`src/rtl/spi_cmd_pkg.sv`:
```
// Opcodes, FSM states and fixed reply bytes shared by the SPI command decoder.
// SPI_CMD_BURST_EN adds the read-burst state.
package spi_cmd_pkg;

  localparam logic [7:0] CMD_READ      = 8'h01;
  localparam logic [7:0] CMD_WRITE     = 8'h02;
  localparam logic [7:0] CMD_ID        = 8'h9F;

  localparam logic [7:0] REPLY_TIMEOUT = 8'hEE;
  localparam logic [7:0] REPLY_FILL    = 8'h00;

  typedef enum logic [2:0] {
    ST_IDLE,
    ST_ADDR,
    ST_WDATA,
    ST_WR_WAIT,
    ST_RD_WAIT,
`ifdef SPI_CMD_BURST_EN
    ST_DISCARD,
    ST_RD_BURST
`else
    ST_DISCARD
`endif
  } state_e;

endpackage

```
`src/rtl/spi_cmd_decoder_if.sv`:
```
// Simple req/ack register bus between the SPI command decoder and the register file.
interface spi_cmd_decoder_if #(
  parameter int unsigned ADDR_W = 8
);
  logic [ADDR_W-1:0] reg_addr;
  logic [7:0]        reg_wdata;
  logic              reg_we;
  logic              reg_re;
  logic [7:0]        reg_rdata;
  logic              reg_ack;

  modport master (
    output reg_addr, reg_wdata, reg_we, reg_re,
    input  reg_rdata, reg_ack
  );

  modport slave (
    input  reg_addr, reg_wdata, reg_we, reg_re,
    output reg_rdata, reg_ack
  );
endinterface

```
`src/rtl/spi_cmd_timeout.sv`:
```
// Loadable down-counter: start reloads LIMIT-1, expired holds once it reaches zero
// until clear or a new start.
module spi_cmd_timeout #(
  parameter int unsigned LIMIT = 64
) (
  input  logic clk,
  input  logic rst_n,
  input  logic start,
  input  logic clear,
  output logic expired
);
  localparam int unsigned CW = (LIMIT > 1) ? $clog2(LIMIT) : 1;

  logic [CW-1:0] cnt_q;
  logic          run_q;

  always_ff @(posedge clk) begin
    if (!rst_n) begin
      cnt_q <= '0;
      run_q <= 1'b0;
    end else if (start) begin
      cnt_q <= CW'(LIMIT - 1);
      run_q <= 1'b1;
    end else if (clear) begin
      run_q <= 1'b0;
    end else if (run_q && cnt_q != '0) begin
      cnt_q <= cnt_q - CW'(1);
    end
  end

  assign expired = run_q && (cnt_q == '0);
endmodule

```
`src/rtl/spi_cmd_decoder.sv`:
```
// Turns each SPI chip-select frame into one register-bus read or write and supplies
// the reply byte for the next transfer. Optional burst mode: SPI_CMD_BURST_EN.
module spi_cmd_decoder
  import spi_cmd_pkg::*;
#(
  parameter int unsigned ADDR_W      = 8,
  parameter logic [7:0]  DEVICE_ID   = 8'h5A,
  parameter int unsigned ACK_TIMEOUT = 64,
  parameter logic [7:0]  STATUS_BYTE = 8'hA5
) (
  input  logic                     clk,
  input  logic                     rst_n,
  input  logic                     cs_active,
  input  logic [7:0]               rx_data,
  input  logic                     rx_valid,
  output logic [7:0]               tx_data,
  output logic                     tx_load,
  spi_cmd_decoder_if.master        bus,
  output logic                     err_pulse,
  output logic                     busy
);

  state_e            state_q, state_n;
  logic [ADDR_W-1:0] addr_q, addr_n;
  logic [7:0]        wdata_q, wdata_n;
  logic [7:0]        tx_data_q, tx_data_n;
  logic              tx_load_q, tx_load_n;
  logic              we_q, we_n;
  logic              re_q, re_n;
  logic              err_q, err_n;
  logic              is_read_q, is_read_n;
  logic              armed_q, armed_n;
  logic              load_req;
  logic [7:0]        load_val;
  logic              tmr_start, tmr_clear, tmr_expired;

  spi_cmd_timeout #(.LIMIT(ACK_TIMEOUT)) u_timeout (
    .clk     (clk),
    .rst_n   (rst_n),
    .start   (tmr_start),
    .clear   (tmr_clear),
    .expired (tmr_expired)
  );

  // Bus completion is resolved first into state_n; the incoming byte is then
  // decoded against that updated state, so a coincident ack and byte both count.
  always_comb begin
    state_n   = state_q;
    addr_n    = addr_q;
    wdata_n   = wdata_q;
    we_n      = we_q;
    re_n      = re_q;
    is_read_n = is_read_q;
    err_n     = 1'b0;
    load_req  = 1'b0;
    load_val  = REPLY_FILL;
    tmr_start = 1'b0;
    tmr_clear = 1'b0;
    armed_n   = armed_q | ~cs_active;

    if (!cs_active) begin
      state_n   = ST_IDLE;
      we_n      = 1'b0;
      re_n      = 1'b0;
      tmr_clear = 1'b1;
    end else begin
      if (state_q == ST_WR_WAIT || state_q == ST_RD_WAIT) begin
        if (bus.reg_ack) begin
          we_n      = 1'b0;
          re_n      = 1'b0;
          tmr_clear = 1'b1;
          if (state_q == ST_RD_WAIT) begin
            load_req = 1'b1;
            load_val = bus.reg_rdata;
          end
`ifdef SPI_CMD_BURST_EN
          addr_n  = addr_q + ADDR_W'(1);
          state_n = (state_q == ST_RD_WAIT) ? ST_RD_BURST : ST_WDATA;
`else
          state_n = ST_DISCARD;
`endif
        end else if (tmr_expired) begin
          we_n      = 1'b0;
          re_n      = 1'b0;
          tmr_clear = 1'b1;
          err_n     = 1'b1;
          state_n   = ST_DISCARD;
          if (state_q == ST_RD_WAIT) begin
            load_req = 1'b1;
            load_val = REPLY_TIMEOUT;
          end
        end
      end

      if (rx_valid) begin
        case (state_n)
          ST_IDLE: begin
            // Only a frame whose start was observed is decoded.
            if (armed_q) begin
              case (rx_data)
                CMD_READ, CMD_WRITE: begin
                  state_n   = ST_ADDR;
                  is_read_n = (rx_data == CMD_READ);
                  load_req  = 1'b1;
                  load_val  = STATUS_BYTE;
                end
                CMD_ID: begin
                  state_n  = ST_DISCARD;
                  load_req = 1'b1;
                  load_val = DEVICE_ID;
                end
                default: begin
                  state_n = ST_DISCARD;
                  err_n   = 1'b1;
                end
              endcase
            end
          end
          ST_ADDR: begin
            addr_n = ADDR_W'(rx_data);
            if (is_read_q) begin
              re_n      = 1'b1;
              tmr_start = 1'b1;
              state_n   = ST_RD_WAIT;
            end else begin
              state_n  = ST_WDATA;
              load_req = 1'b1;
              load_val = REPLY_FILL;
            end
          end
          ST_WDATA: begin
            wdata_n   = rx_data;
            we_n      = 1'b1;
            tmr_start = 1'b1;
            state_n   = ST_WR_WAIT;
          end
          ST_WR_WAIT, ST_RD_WAIT: begin
            err_n = 1'b1;
          end
`ifdef SPI_CMD_BURST_EN
          ST_RD_BURST: begin
            re_n      = 1'b1;
            tmr_start = 1'b1;
            state_n   = ST_RD_WAIT;
          end
`endif
          ST_DISCARD: begin
            if (!load_req) begin
              load_req = 1'b1;
              load_val = REPLY_FILL;
            end
          end
          default: ;
        endcase
      end
    end

    tx_load_n = load_req && !tx_load_q;
    tx_data_n = tx_load_n ? load_val : tx_data_q;
  end

  always_ff @(posedge clk) begin
    if (!rst_n) begin
      state_q   <= ST_IDLE;
      addr_q    <= '0;
      wdata_q   <= '0;
      tx_data_q <= '0;
      tx_load_q <= 1'b0;
      we_q      <= 1'b0;
      re_q      <= 1'b0;
      err_q     <= 1'b0;
      is_read_q <= 1'b0;
      armed_q   <= 1'b0;
    end else begin
      state_q   <= state_n;
      addr_q    <= addr_n;
      wdata_q   <= wdata_n;
      tx_data_q <= tx_data_n;
      tx_load_q <= tx_load_n;
      we_q      <= we_n;
      re_q      <= re_n;
      err_q     <= err_n;
      is_read_q <= is_read_n;
      armed_q   <= armed_n;
    end
  end

  // Strobes fall in the same cycle chip-select is lost.
  assign bus.reg_we    = we_q && cs_active;
  assign bus.reg_re    = re_q && cs_active;
  assign bus.reg_addr  = addr_q;
  assign bus.reg_wdata = wdata_q;
  assign tx_data       = tx_data_q;
  assign tx_load       = tx_load_q;
  assign err_pulse     = err_q;
  assign busy          = (state_q != ST_IDLE);

endmodule

```
`src/flat_wrapper.sv`:
```
// flat-port wrapper written by rule: the top's interface ports become plain ports
module spi_cmd_decoder_flat import spi_cmd_pkg::*;
#(
  parameter int unsigned ADDR_W      = 8,
  parameter logic [7:0]  DEVICE_ID   = 8'h5A,
  parameter int unsigned ACK_TIMEOUT = 64,
  parameter logic [7:0]  STATUS_BYTE = 8'hA5
)
  (clk, rst_n, cs_active, rx_data, rx_valid, tx_data, tx_load, err_pulse, busy, bus_reg_addr, bus_reg_wdata, bus_reg_we, bus_reg_re, bus_reg_rdata, bus_reg_ack);
  spi_cmd_decoder_if #(.ADDR_W(ADDR_W)) bus_i ();
  input  logic clk;
  input  logic rst_n;
  input  logic cs_active;
  input  logic [7:0] rx_data;
  input  logic rx_valid;
  output logic [7:0] tx_data;
  output logic tx_load;
  output logic err_pulse;
  output logic busy;
  output wire logic [$bits(bus_i.reg_addr)-1:0] bus_reg_addr;
  output wire logic [$bits(bus_i.reg_wdata)-1:0] bus_reg_wdata;
  output wire logic [$bits(bus_i.reg_we)-1:0] bus_reg_we;
  output wire logic [$bits(bus_i.reg_re)-1:0] bus_reg_re;
  input wire logic [$bits(bus_i.reg_rdata)-1:0] bus_reg_rdata;
  input wire logic [$bits(bus_i.reg_ack)-1:0] bus_reg_ack;
  assign bus_reg_addr = bus_i.reg_addr;
  assign bus_reg_wdata = bus_i.reg_wdata;
  assign bus_reg_we = bus_i.reg_we;
  assign bus_reg_re = bus_i.reg_re;
  assign bus_i.reg_rdata = bus_reg_rdata;
  assign bus_i.reg_ack = bus_reg_ack;
  spi_cmd_decoder #(.ADDR_W(ADDR_W), .DEVICE_ID(DEVICE_ID), .ACK_TIMEOUT(ACK_TIMEOUT), .STATUS_BYTE(STATUS_BYTE)) u_core (.clk(clk), .rst_n(rst_n), .cs_active(cs_active), .rx_data(rx_data), .rx_valid(rx_valid), .tx_data(tx_data), .tx_load(tx_load), .bus(bus_i), .err_pulse(err_pulse), .busy(busy));
endmodule
```
`config.mk`:
```
export PLATFORM = ihp-sg13g2
export DESIGN_NAME = spi_cmd_decoder_flat
export DESIGN_NICKNAME = d
export VERILOG_FILES = /design/src/rtl/spi_cmd_pkg.sv /design/src/rtl/spi_cmd_decoder_if.sv /design/src/rtl/spi_cmd_timeout.sv /design/src/rtl/spi_cmd_decoder.sv /design/src/flat_wrapper.sv
export SDC_FILE = /design/constraint.sdc
export NUM_CORES = 1
export LEC_CHECK = 0
export BUFFER_PORTS_ARGS = -buffer_cell sg13g2_buf_4
export CORE_ASPECT_RATIO = 2
export CORE_UTILIZATION = 25
export DETAILED_ROUTE_END_ITERATION = 16
export GPL_TIMING_DRIVEN = 0
export REMOVE_ABC_BUFFERS = 1
export SYNTH_ARGS = -nofsm -noshare
export SYNTH_HDL_FRONTEND = slang
export SYNTH_SLANG_ARGS = --single-unit
```
`constraint.sdc`:
```
create_clock -name clk -period 3.6 [get_ports clk]
set_clock_uncertainty 0.1 [all_clocks]
set_input_delay 0.54 -clock clk [delete_from_list [all_inputs] [get_ports clk]]
set_output_delay 0.54 -clock clk [all_outputs]
set_load 0.01 [all_outputs]
```
==> results of run 1 <==
through the flow:
step | std cells | total power, mW | instance area (sq um)
2_1_floorplan | 292 | 0.6520 | 4258
3_3_place_gp | 341 | 0.6873 | 4970
3_5_place_dp | 359 | 0.6913 | 5100
4_1_cts | 368 | 0.9919 | 5313
5_1_grt | 368 | 1.019 | 5313
6_report | 368 | 0.9846 | 5313
layout by cell type (no fill, tap or decap), types with 10 or more instances in the layout:
cell type,n
buf_4,49
a21oi_1,37
tiehi,40
nand2_1,41
nand2b_1,17
o21ai_1,14
inv_1,10
nor2_1,24
buf_1,18
dfrbpq_1,40
worst max-delay path: cells and delay by family:
| kind | cells | cell delay, ns |
|---|---|---|
| compound gates | 3 | 0.40 |
| buf+inv | 3 | 0.37 |
| simple gates | 3 | 0.66 |
cell families after synthesis:
kind of cell	Yosys count
AO/OA/AOI/OAI	64
XOR/XNOR	1
buffers and inverters	23
flip-flops	40
multiplexers	6
other	1
AND/OR/NAND/NOR	131
flip-flops by register name, indices dropped and copies added, names as in the netlist:
register / count
u_core.armed_q: 1
u_core.bus.reg_addr: 8
u_core.bus.reg_wdata: 8
u_core.err_pulse: 1
u_core.is_read_q: 1
u_core.re_q: 1
u_core.state_q: 3
u_core.tx_data: 8
u_core.tx_load: 1
u_core.u_timeout.cnt_q: 6
u_core.u_timeout.run_q: 1
u_core.we_q: 1
worst min path at each step:
stage | from | endpoint | cells after the start
after floorplan | u_core.re_q$_SDFF_PN0_ | u_core.re_q$_SDFF_PN0_ | 2
after detailed placement | u_core.bus.reg_addr[2]$_SDFFE_PN0P_ | u_core.bus.reg_addr[2]$_SDFFE_PN0P_ | 2
after global placement | u_core.bus.reg_addr[1]$_SDFFE_PN0P_ | u_core.bus.reg_addr[1]$_SDFFE_PN0P_ | 2
after CTS | u_core.bus.reg_addr[2]$_SDFFE_PN0P_ | u_core.bus.reg_addr[2]$_SDFFE_PN0P_ | 2
after global routing | u_core.bus.reg_addr[2]$_SDFFE_PN0P_ | u_core.bus.reg_addr[2]$_SDFFE_PN0P_ | 2
final | u_core.bus.reg_addr[1]$_SDFFE_PN0P_ | u_core.bus.reg_addr[1]$_SDFFE_PN0P_ | 2
power by group through the flow:
stage	Sequential (mW)	Clock [mW]	Combinational, mW
floorplan	0.622	0	0.0297
global placement	0.622	0	0.0650
detailed placement	0.621	0	0.0704
CTS	0.616	0.305	0.0708
global route	0.616	0.324	0.0788
finish	0.616	0.298	0.0711
cell type report:
class                           count  share of cell area
Multi-Input combinational cell    202              0.3678
Timing Repair Buffer               67              0.1585
Tie cell                           40             0.05464
Clock buffer                        9             0.03996
Sequential cell                    40              0.3689
Inverter                           10             0.01025
metal layers:
layer / vias up / share of wire / GRT usage
Metal5: - / 0.00083 / 0
Metal4: 2 / 0.043 / 0.002499
Metal3: 63 / 0.34 / 0.05961
Metal2: 972 / 0.62 / 0.1633
Metal1: 1126 / - / -
==> qor.csv, run 1 <==
metric,value,unit
status,completed,
total of max-cap violations,0,
Power Density,185.3,nW/um^2
switching part of the total,0.1603,
post-synthesis compound-gate area fraction,0.1572,
crit share post-route,0.5635,
Post-Syn Instances,266,
Starting Density,0.2554,
CTS H-Tree Depth,3,
RePlAce Congestion,0.4635,
Hold Slack,0.1975,ns
critical path class,in -> reg,
RR Startpoint,u_core.state_q[0]$_SDFF_PN0_,
Hold Crit Class,reg -> reg,
Setup WS pre-CTS,1.391,ns
Antenna Nets Post-Route,0,
root buffer cell,buf_8,
Synthesis Warnings,1,
Tapcells,0,
Setup TNS,0,ns
largest net degree at the start of global routing,9,
Starting DRT DRC Count,102,
row count,47,
end point of the critical path,u_core.tx_data[6]$_SDFFE_PN0P_,
Post-Syn Area,4073,sq um
synth unique cells,27,
mux contribution to synthesized area,0.02673,
leading area contributor after synthesis,dfrbpq_1,
min Tclk post-route,2.029,ns
Clk pwr share,0.302,
Worst R2R End,u_core.tx_data[6]$_SDFFE_PN0P_,
antenna diode count,0,
Hold Buf Count CTS,0,
vias per cell,5.878,
nets,391,
Reg area,1960,sq um
XOR/XNOR share of the synthesized area,0.003564,
Metal2 wire length,5.992,mm
Num CTS Buffers,9,
total track usage,0.05269,
headroom to the max-slew limit,0.8620,
"Hold Vio Cnt, Final",0,
Final Core Density,0.3331,
HPWL after DPL,7.909,mm
largest family of logic cells by synthesized area,simple AND/OR/NAND/NOR gates,
Area contributors post-synth,"dfrbpq_1 48%, a21oi_1 8.2%, nand2_1 7.3%",
final wirelength,9.653,mm
share of post-route cells with drive strength above 1,0.1766,
DR WL Metal3,3.238,mm
vias in the first global route,2146,
area of the multi-input gates,1954,sq um
filler instances,1092,
Synth Register Bits,40,
# setup viols final,0,
Clock Tree Buf Depth,2,
RSZ-0062 raised after global routing,false,
CP peak stage delay,0.35,ns
crit path DAT,1.98,ns
Die Area,27000,sq um
# IOs,50,
Port Buffers,49,
slowest cell on the critical path,nand4_1,
NetSw,157.8,uW
Worst-path clk slew,0.03,ns
max-slew violations,0,
top-count cell post-synth,nand2_1,
sequential share of power,0.625,
r2r setup slk,1.70,ns
fmax,493.0,MHz
Die W,125.3,um
synth-to-layout area growth,30.42,%
Int Power,826.1,uW
"Primary FF master, synth",dfrbpq_1,
worst path cell trace,buf_4 -> nor2_1 -> nand4_1 -> a21o_1 -> a221oi_1 -> buf_1 -> buf_1 -> and3_1 -> a21oi_1,
first-pass GRT wire length,14.84,mm
clk sinks,40,
Routed WL per cell,26.23,um
CP required,3.55,ns
peak supply drop,0.001709,V
chip height,215.5,um
grt total ovfl,0,
Worst Tran Pin Value,0.3459,ns
via count,2163,
Comb power frac,0.072,
Leak,682.5,nW
simple-gate share of the synthesized area,0.2922,
CTS tree,done,
Post-CTS Setup Inserts,0,
most used cell along the critical path,buf_1,
Reg2Reg Depth,10,
DRC violations left,0,
# resized after CTS,0,
initial antenna violation count,0,
TritonRoute pass-1 iters,4,
Synth top area share,0.4811,
Final WS setup,1.571,ns
CORE AREA,15950,sq um
crit-path max FO,8,
"Seq/Total Area, Yosys",0.4811,
Setup crit start kind,primary input,
"Avg Cell Area, Syn",15.31,sq um
top post-synthesis cells by count,"41 x nand2_1, 40 x dfrbpq_1, 37 x a21oi_1, 24 x nor2_1, 17 x nand2b_1",
Worst setup EP type,register,
max-fanout violation count,0,
clock latency on the worst-skew pair,0.17,ns
Critical Path Start,rx_data[5],
routed length on Metal4,414,um
Note: power is estimated with default switching activity, not from simulation.
==> run 2: changes to the inputs <==
- clock period: 3.6 -> 1.65 ns (I/O delays scaled with it)
==> run 2 against run 1 <==
  * Final cell count increased by 1.1%
  * Highest routed layer is now Metal4
  * Largest power group unchanged
  * Largest cell class is now multi-input gates
  * Clock power rose by 120%
  * Sequential share of layout area down 0.71 points
==> qor.csv, run 2 (synthesis results as in run 1) <==
metric,value,unit,change
row count,47,,unchanged
max-fanout violation count,0,,unchanged
vias in the first global route,2160,,was 2146
Power Density,397.3,nW/um^2,was 185.3 nW/um^2
Routed WL per cell,26.21,um,was 26.23 um
Num CTS Buffers,9,,unchanged
max-slew violations,0,,unchanged
"leading cell types in the layout, fill and taps excluded","50 x buf_4, 40 x nand2_1, 40 x tiehi, 38 x dfrbpq_1, 37 x a21oi_1",,"was 49 x buf_4, 41 x nand2_1, 40 x dfrbpq_1, 40 x tiehi, 37 x a21oi_1"
Antenna Nets Post-Route,0,,unchanged
min Tclk post-route,1.606,ns,
Die W,125.3,um,unchanged
DRC violations left,0,,unchanged
peak supply drop,0.003726,V,was 0.001709 V
critical path class,in -> reg,,unchanged
Leak,678.6,nW,was 682.5 nW
Worst Tran Pin Value,0.2719,ns,was 0.3459 ns
crit path DAT,1.56,ns,was 1.98 ns
antenna diode count,0,,unchanged
CTS H-Tree Depth,3,,unchanged
Tapcells,0,,unchanged
Starting DRT DRC Count,122,,was 102
Setup crit start kind,primary input,,unchanged
HPWL after DPL,7.909,mm,unchanged
crit-path max FO,4,,was 8
Critical Path Start,rx_data[7],,was rx_data[5]
r2r setup slk,0.07,ns,was 1.70 ns
Port Buffers,49,,unchanged
total of max-cap violations,0,,unchanged
clock latency on the worst-skew pair,0.17,ns,about the same
clk sinks,40,,unchanged
CORE AREA,15950,sq um,unchanged
crit path buf inv count,4,,was 3
filler instances,1085,,was 1092
"Hold Vio Cnt, Final",0,,unchanged
# setup viols final,0,,unchanged
share of post-route cells with drive strength above 1,0.2124,,was 0.1766
chip height,215.5,um,unchanged
fmax,622.8,MHz,
CP Depth,10,,was 9
vias per cell,5.901,,was 5.878
"CP delay by family, top",simple AND/OR/NAND/NOR gates,,unchanged
final wirelength,9.750,mm,was 9.653 mm
CP required,1.60,ns,was 3.55 ns
synth-to-layout area growth,33.23,%,was 30.42%
slowest cell on the critical path,nor4_1,,was nand4_1
"commonest non-fill, non-tap cell in the layout",buf_4,,unchanged
Worst setup EP type,register,,unchanged
end point of the critical path,u_core.tx_data[5]$_SDFFE_PN0P_,,was u_core.tx_data[6]$_SDFFE_PN0P_
Reg2Reg Depth,10,,unchanged
Clock Tree Buf Depth,2,,unchanged
Setup WS pre-CTS,-0.2663,ns,was 1.391 ns
grt Metal3 use,0.05948,,was 0.05961
first-pass GRT wire length,14.89,mm,was 14.84 mm
DR WL Metal3,3.233,mm,was 3.238 mm
total track usage,0.05292,,was 0.05269
Worst-path clk slew,0.03,ns,about the same
worst path cell trace,buf_4 -> nor4_1 -> nand3_1 -> a21o_1 -> a221oi_1 -> buf_2 -> buf_1 -> buf_1 -> and3_1 -> nor3_2,,was buf_4 -> nor2_1 -> nand4_1 -> a21o_1 -> a221oi_1 -> buf_1 -> buf_1 -> and3_1 -> a21oi_1
CTS tree,done,,unchanged
TritonRoute pass-1 iters,4,,unchanged
Starting Density,0.2554,,unchanged
via count,2195,,was 2163
nets,395,,was 391
most used cell along the critical path,buf_1,,unchanged
GRT busiest layer,Metal2,,unchanged
Worst R2R End,u_core.tx_data[5]$_SDFFE_PN0P_,,was u_core.tx_data[6]$_SDFFE_PN0P_
routed length on Metal4,471,um,was 414 um
RePlAce Congestion,0.4635,,unchanged
initial antenna violation count,0,,unchanged
largest net degree at the start of global routing,9,,unchanged
# IOs,50,,unchanged
Setup TNS,0,ns,unchanged
Die Area,27000,sq um,unchanged
grt total ovfl,0,,unchanged
Final WS setup,0.04424,ns,was 1.571 ns
Metal2 usage,0.1635,,was 0.1633
crit share post-route,0.9732,,
CP peak stage delay,0.25,ns,was 0.35 ns
grt Metal4 use,0.003570,,was 0.002499
Hold Crit Class,in -> reg,,was reg -> reg
Metal2 wire length,6.045,mm,was 5.992 mm
root buffer cell,buf_8,,unchanged
RR Startpoint,u_core.state_q[1]$_SDFF_PN0_,,was u_core.state_q[0]$_SDFF_PN0_
headroom to the max-slew limit,0.8916,,was 0.8620
status,completed,,unchanged
## run 2: metrics by stage
step	instances	power, mW	cell area, sq um	util	hold slack, ns
floorplan	292	1.422	4258	-	0.1820
global placement	341	1.499	4970	0.3116	0.1910
detailed placement	359	1.508	5100	0.3198	0.1947
CTS	369	2.167	5352	0.3356	0.1421
global route	372	2.230	5427	0.3403	0.1358
finish	372	2.156	5427	0.3403	0.1531
## run 2: repair_timing
action	in CTS	in global routing
setup buffers	3	3
gates resized for setup	9	11
pin swaps	2	3
hold endpoints to repair	0	0
setup endpoints to repair	14	20
hold buffers	0	0
## run 2: layout make-up
class / instances / area [sq um] / share of cell area
sequential: 40 / 1963 / 0.3618
multi-input combinational: 202 / 1976 / 0.3641
tie: 40 / 290.3 / 0.05349
inverter: 10 / 54.43 / 0.01003
clock buffer: 9 / 212.3 / 0.03912
timing repair buffer: 71 / 930.8 / 0.1715
## run 2: worst reg2reg max path, stage by stage (launching register included)
cell and delay [ns]:
dfrbpq_1 0.21, buf_8 0.10, mux2_1 0.15, nand4_1 0.14, and3_1 0.12, a221oi_1 0.16
buf_2 0.13, buf_1 0.07, buf_1 0.10, and3_1 0.13, nor3_2 0.03
## run 2: worst min-delay path by stage
stage	start	end	cells past startpoint
floorplan	u_core.re_q$_SDFF_PN0_	u_core.re_q$_SDFF_PN0_	2
global placement	u_core.bus.reg_addr[1]$_SDFFE_PN0P_	u_core.bus.reg_addr[1]$_SDFFE_PN0P_	2
detailed placement	u_core.bus.reg_addr[2]$_SDFFE_PN0P_	u_core.bus.reg_addr[2]$_SDFFE_PN0P_	2
CTS	bus_reg_rdata[3]	u_core.tx_data[3]$_SDFFE_PN0P_	3
global route	bus_reg_rdata[3]	u_core.tx_data[3]$_SDFFE_PN0P_	3
finish	bus_reg_rdata[3]	u_core.tx_data[3]$_SDFFE_PN0P_	3
## run 2: power by group
part	total (mW)	switching (mW)	internal [mW]
combinational	0.159	0.0877	0.0717
sequential	1.35	0.00953	1.34
clock	0.650	0.250	0.400
total	2.16	0.347	1.81
## run 2: metal layers
metal	share of wire	up-vias
Metal2	0.62	990
Metal1	-	1130
Metal5	0	-
Metal3	0.33	75
Metal4	0.048	0
==> run 3: changes to the inputs <==
- clock period: 1.65 -> 1.9 ns (I/O delays scaled with it)
==> run 3 against run 2 <==
  * Hold slack improved by 0.038 ns
  * Clock power decreased by 13%
  * Largest cell class is now flip-flops and latches
  * Final cell count decreased by 1.1%
  * Critical path depth unchanged
  * Design area decreased by 1.9%
  * Wire length decreased by 0.89%
  * Via count decreased by 1.5%
  * Global-route usage about the same
  * Worst setup slack improved by 0.092 ns
==> qor.csv, run 3 (synthesis results as in run 1) <==
metric,value,unit,change
CTS H-Tree Depth,3,,unchanged
via count,2162,,was 2195
vias in the first global route,2146,,was 2160
Hold Crit Class,in -> reg,,unchanged
Worst-path clk slew,0.03,ns,about the same
Comb power frac,0.073,,was 0.074
DR top layer,Metal4,,unchanged
min Tclk post-route,1.763,ns,
root buffer cell,buf_8,,unchanged
HPWL after DPL,7.909,mm,unchanged
Starting Density,0.2554,,unchanged
total track usage,0.05269,,was 0.05292
DRC violations left,0,,unchanged
crit-path max FO,8,,was 4
antenna diode count,0,,unchanged
TritonRoute pass-1 iters,4,,unchanged
Setup crit start kind,register,,was primary input
max-slew violations,0,,unchanged
Worst setup EP type,register,,unchanged
switching part of the total,0.1605,,was 0.1611
sequential share of power,0.625,,was 0.624
RSZ-0062 raised after global routing,false,,
clock latency on the worst-skew pair,0.17,ns,about the same
NetSw,299.6,uW,was 347.3 uW
initial antenna violation count,0,,unchanged
status,completed,,unchanged
Die W,125.3,um,unchanged
# setup viols final,0,,unchanged
share of post-route cells with drive strength above 1,0.1902,,was 0.2124
"Hold Vio Cnt, Final",0,,unchanged
# IOs,50,,unchanged
DR WL Metal3,3.259,mm,was 3.233 mm
Tapcells,0,,unchanged
critical path class,reg -> reg,,was in -> reg
crit share post-route,0.9281,,
nets,391,,was 395
Power Density,350.6,nW/um^2,was 397.3 nW/um^2
Antenna Nets Post-Route,0,,unchanged
Metal2 wire length,6.013,mm,was 6.045 mm
r2r setup slk,0.14,ns,was 0.07 ns
Starting DRT DRC Count,126,,was 122
Port Buffers,49,,unchanged
vias per cell,5.875,,was 5.901
Leak,683.0,nW,was 678.6 nW
total of max-cap violations,0,,unchanged
Die Area,27000,sq um,unchanged
first-pass GRT wire length,14.84,mm,was 14.89 mm
row count,47,,unchanged
Num CTS Buffers,9,,unchanged
clk sinks,40,,unchanged
RePlAce Congestion,0.4635,,unchanged
grt total ovfl,0,,unchanged
max-fanout violation count,0,,unchanged
CORE AREA,15950,sq um,unchanged
"commonest non-fill, non-tap cell in the layout",buf_4,,unchanged
Worst Tran Pin Value,0.3373,ns,was 0.2719 ns
Clock Tree Buf Depth,2,,unchanged
Routed WL per cell,26.26,um,was 26.21 um
headroom to the max-slew limit,0.8655,,was 0.8916
chip height,215.5,um,unchanged
"leading cell types in the layout, fill and taps excluded","49 x buf_4, 40 x nand2_1, 40 x dfrbpq_1, 40 x tiehi, 37 x a21oi_1",,"was 50 x buf_4, 40 x nand2_1, 40 x tiehi, 38 x dfrbpq_1, 37 x a21oi_1"
CP required,1.85,ns,was 1.60 ns
final wirelength,9.663,mm,was 9.750 mm
Clk pwr share,0.302,,about the same
routed length on Metal4,390,um,was 471 um
total power,1.866,mW,was 2.156 mW
Int Power,1.566,mW,was 1.808 mW
crit path DAT,1.72,ns,was 1.56 ns
synth-to-layout area growth,30.69,%,was 33.23%
largest net degree at the start of global routing,9,,unchanged
CTS tree,done,,unchanged
Setup TNS,0,ns,unchanged
peak supply drop,0.003237,V,was 0.003726 V
fmax,567.1,MHz,
run 3: through the flow:
stage                     instance area (sq um)  instances  utilization  hold slack, ns  setup slack (ns)
after floorplan                            4258        292            -          0.1820            0.1350
after global placement                     4970        341       0.3116          0.1910           -0.3731
after detailed placement                   5100        359       0.3198          0.1947          -0.05381
after CTS                                  5313        368       0.3331          0.1796           0.03044
after global routing                       5323        368       0.3338          0.1733           0.02272
final                                      5323        368       0.3338          0.1910            0.1367
run 3: cell type report:
cell class / instances / area [sq um]
Multi-Input combinational cell: 202 / 1958
Inverter: 10 / 54.43
Sequential cell: 40 / 1960
Clock buffer: 9 / 212.3
Timing Repair Buffer: 67 / 849.1
Fill cell: 1088 / 10620
Tie cell: 40 / 290.3
run 3: critical path, cell delays in order (launching register included):
cell and delay, ns:
dfrbpq_1 0.17, buf_1 0.17, buf_2 0.17, mux2_1 0.13
nand4_1 0.15, and3_1 0.13, a221oi_1 0.13, buf_1 0.14
buf_2 0.14, and3_1 0.15, a21oi_1 0.07
run 3: metal layers:
metal	up-vias	GRT usage
Metal1	1125	-
Metal3	53	0.05961
Metal5	-	0
Metal2	984	0.1633
Metal4	0	0.002499
run 3: what timing repair did:
item,CTS,global route
gates resized for setup,0,5
endpoints found under the setup margin,0,8
hold buffers,0,0
setup buffers,0,0
run 3: path summary, 6_finish.rpt:
| check | startpoint | to | cells after the start |
|---|---|---|---|
| max | u_core.state_q[0]$_SDFF_PN0_ | u_core.tx_data[6]$_SDFFE_PN0P_ | 10 |
| min | bus_reg_rdata[3] | u_core.tx_data[3]$_SDFFE_PN0P_ | 3 |
| max reg2reg | u_core.state_q[0]$_SDFF_PN0_ | u_core.tx_data[6]$_SDFFE_PN0P_ | 10 |
| min reg2reg | u_core.bus.reg_addr[1]$_SDFFE_PN0P_ | u_core.bus.reg_addr[1]$_SDFFE_PN0P_ | 2 |
run 3: power groups by stage:
| stage | Clock [mW] | Combinational [mW] | Sequential, mW |
|---|---|---|---|
| CTS | 0.579 | 0.134 | 1.17 |
| global placement | 0 | 0.123 | 1.18 |
| global route | 0.614 | 0.150 | 1.17 |
| detailed placement | 0 | 0.133 | 1.18 |
| floorplan | 0 | 0.0563 | 1.18 |
| finish | 0.564 | 0.136 | 1.17 |
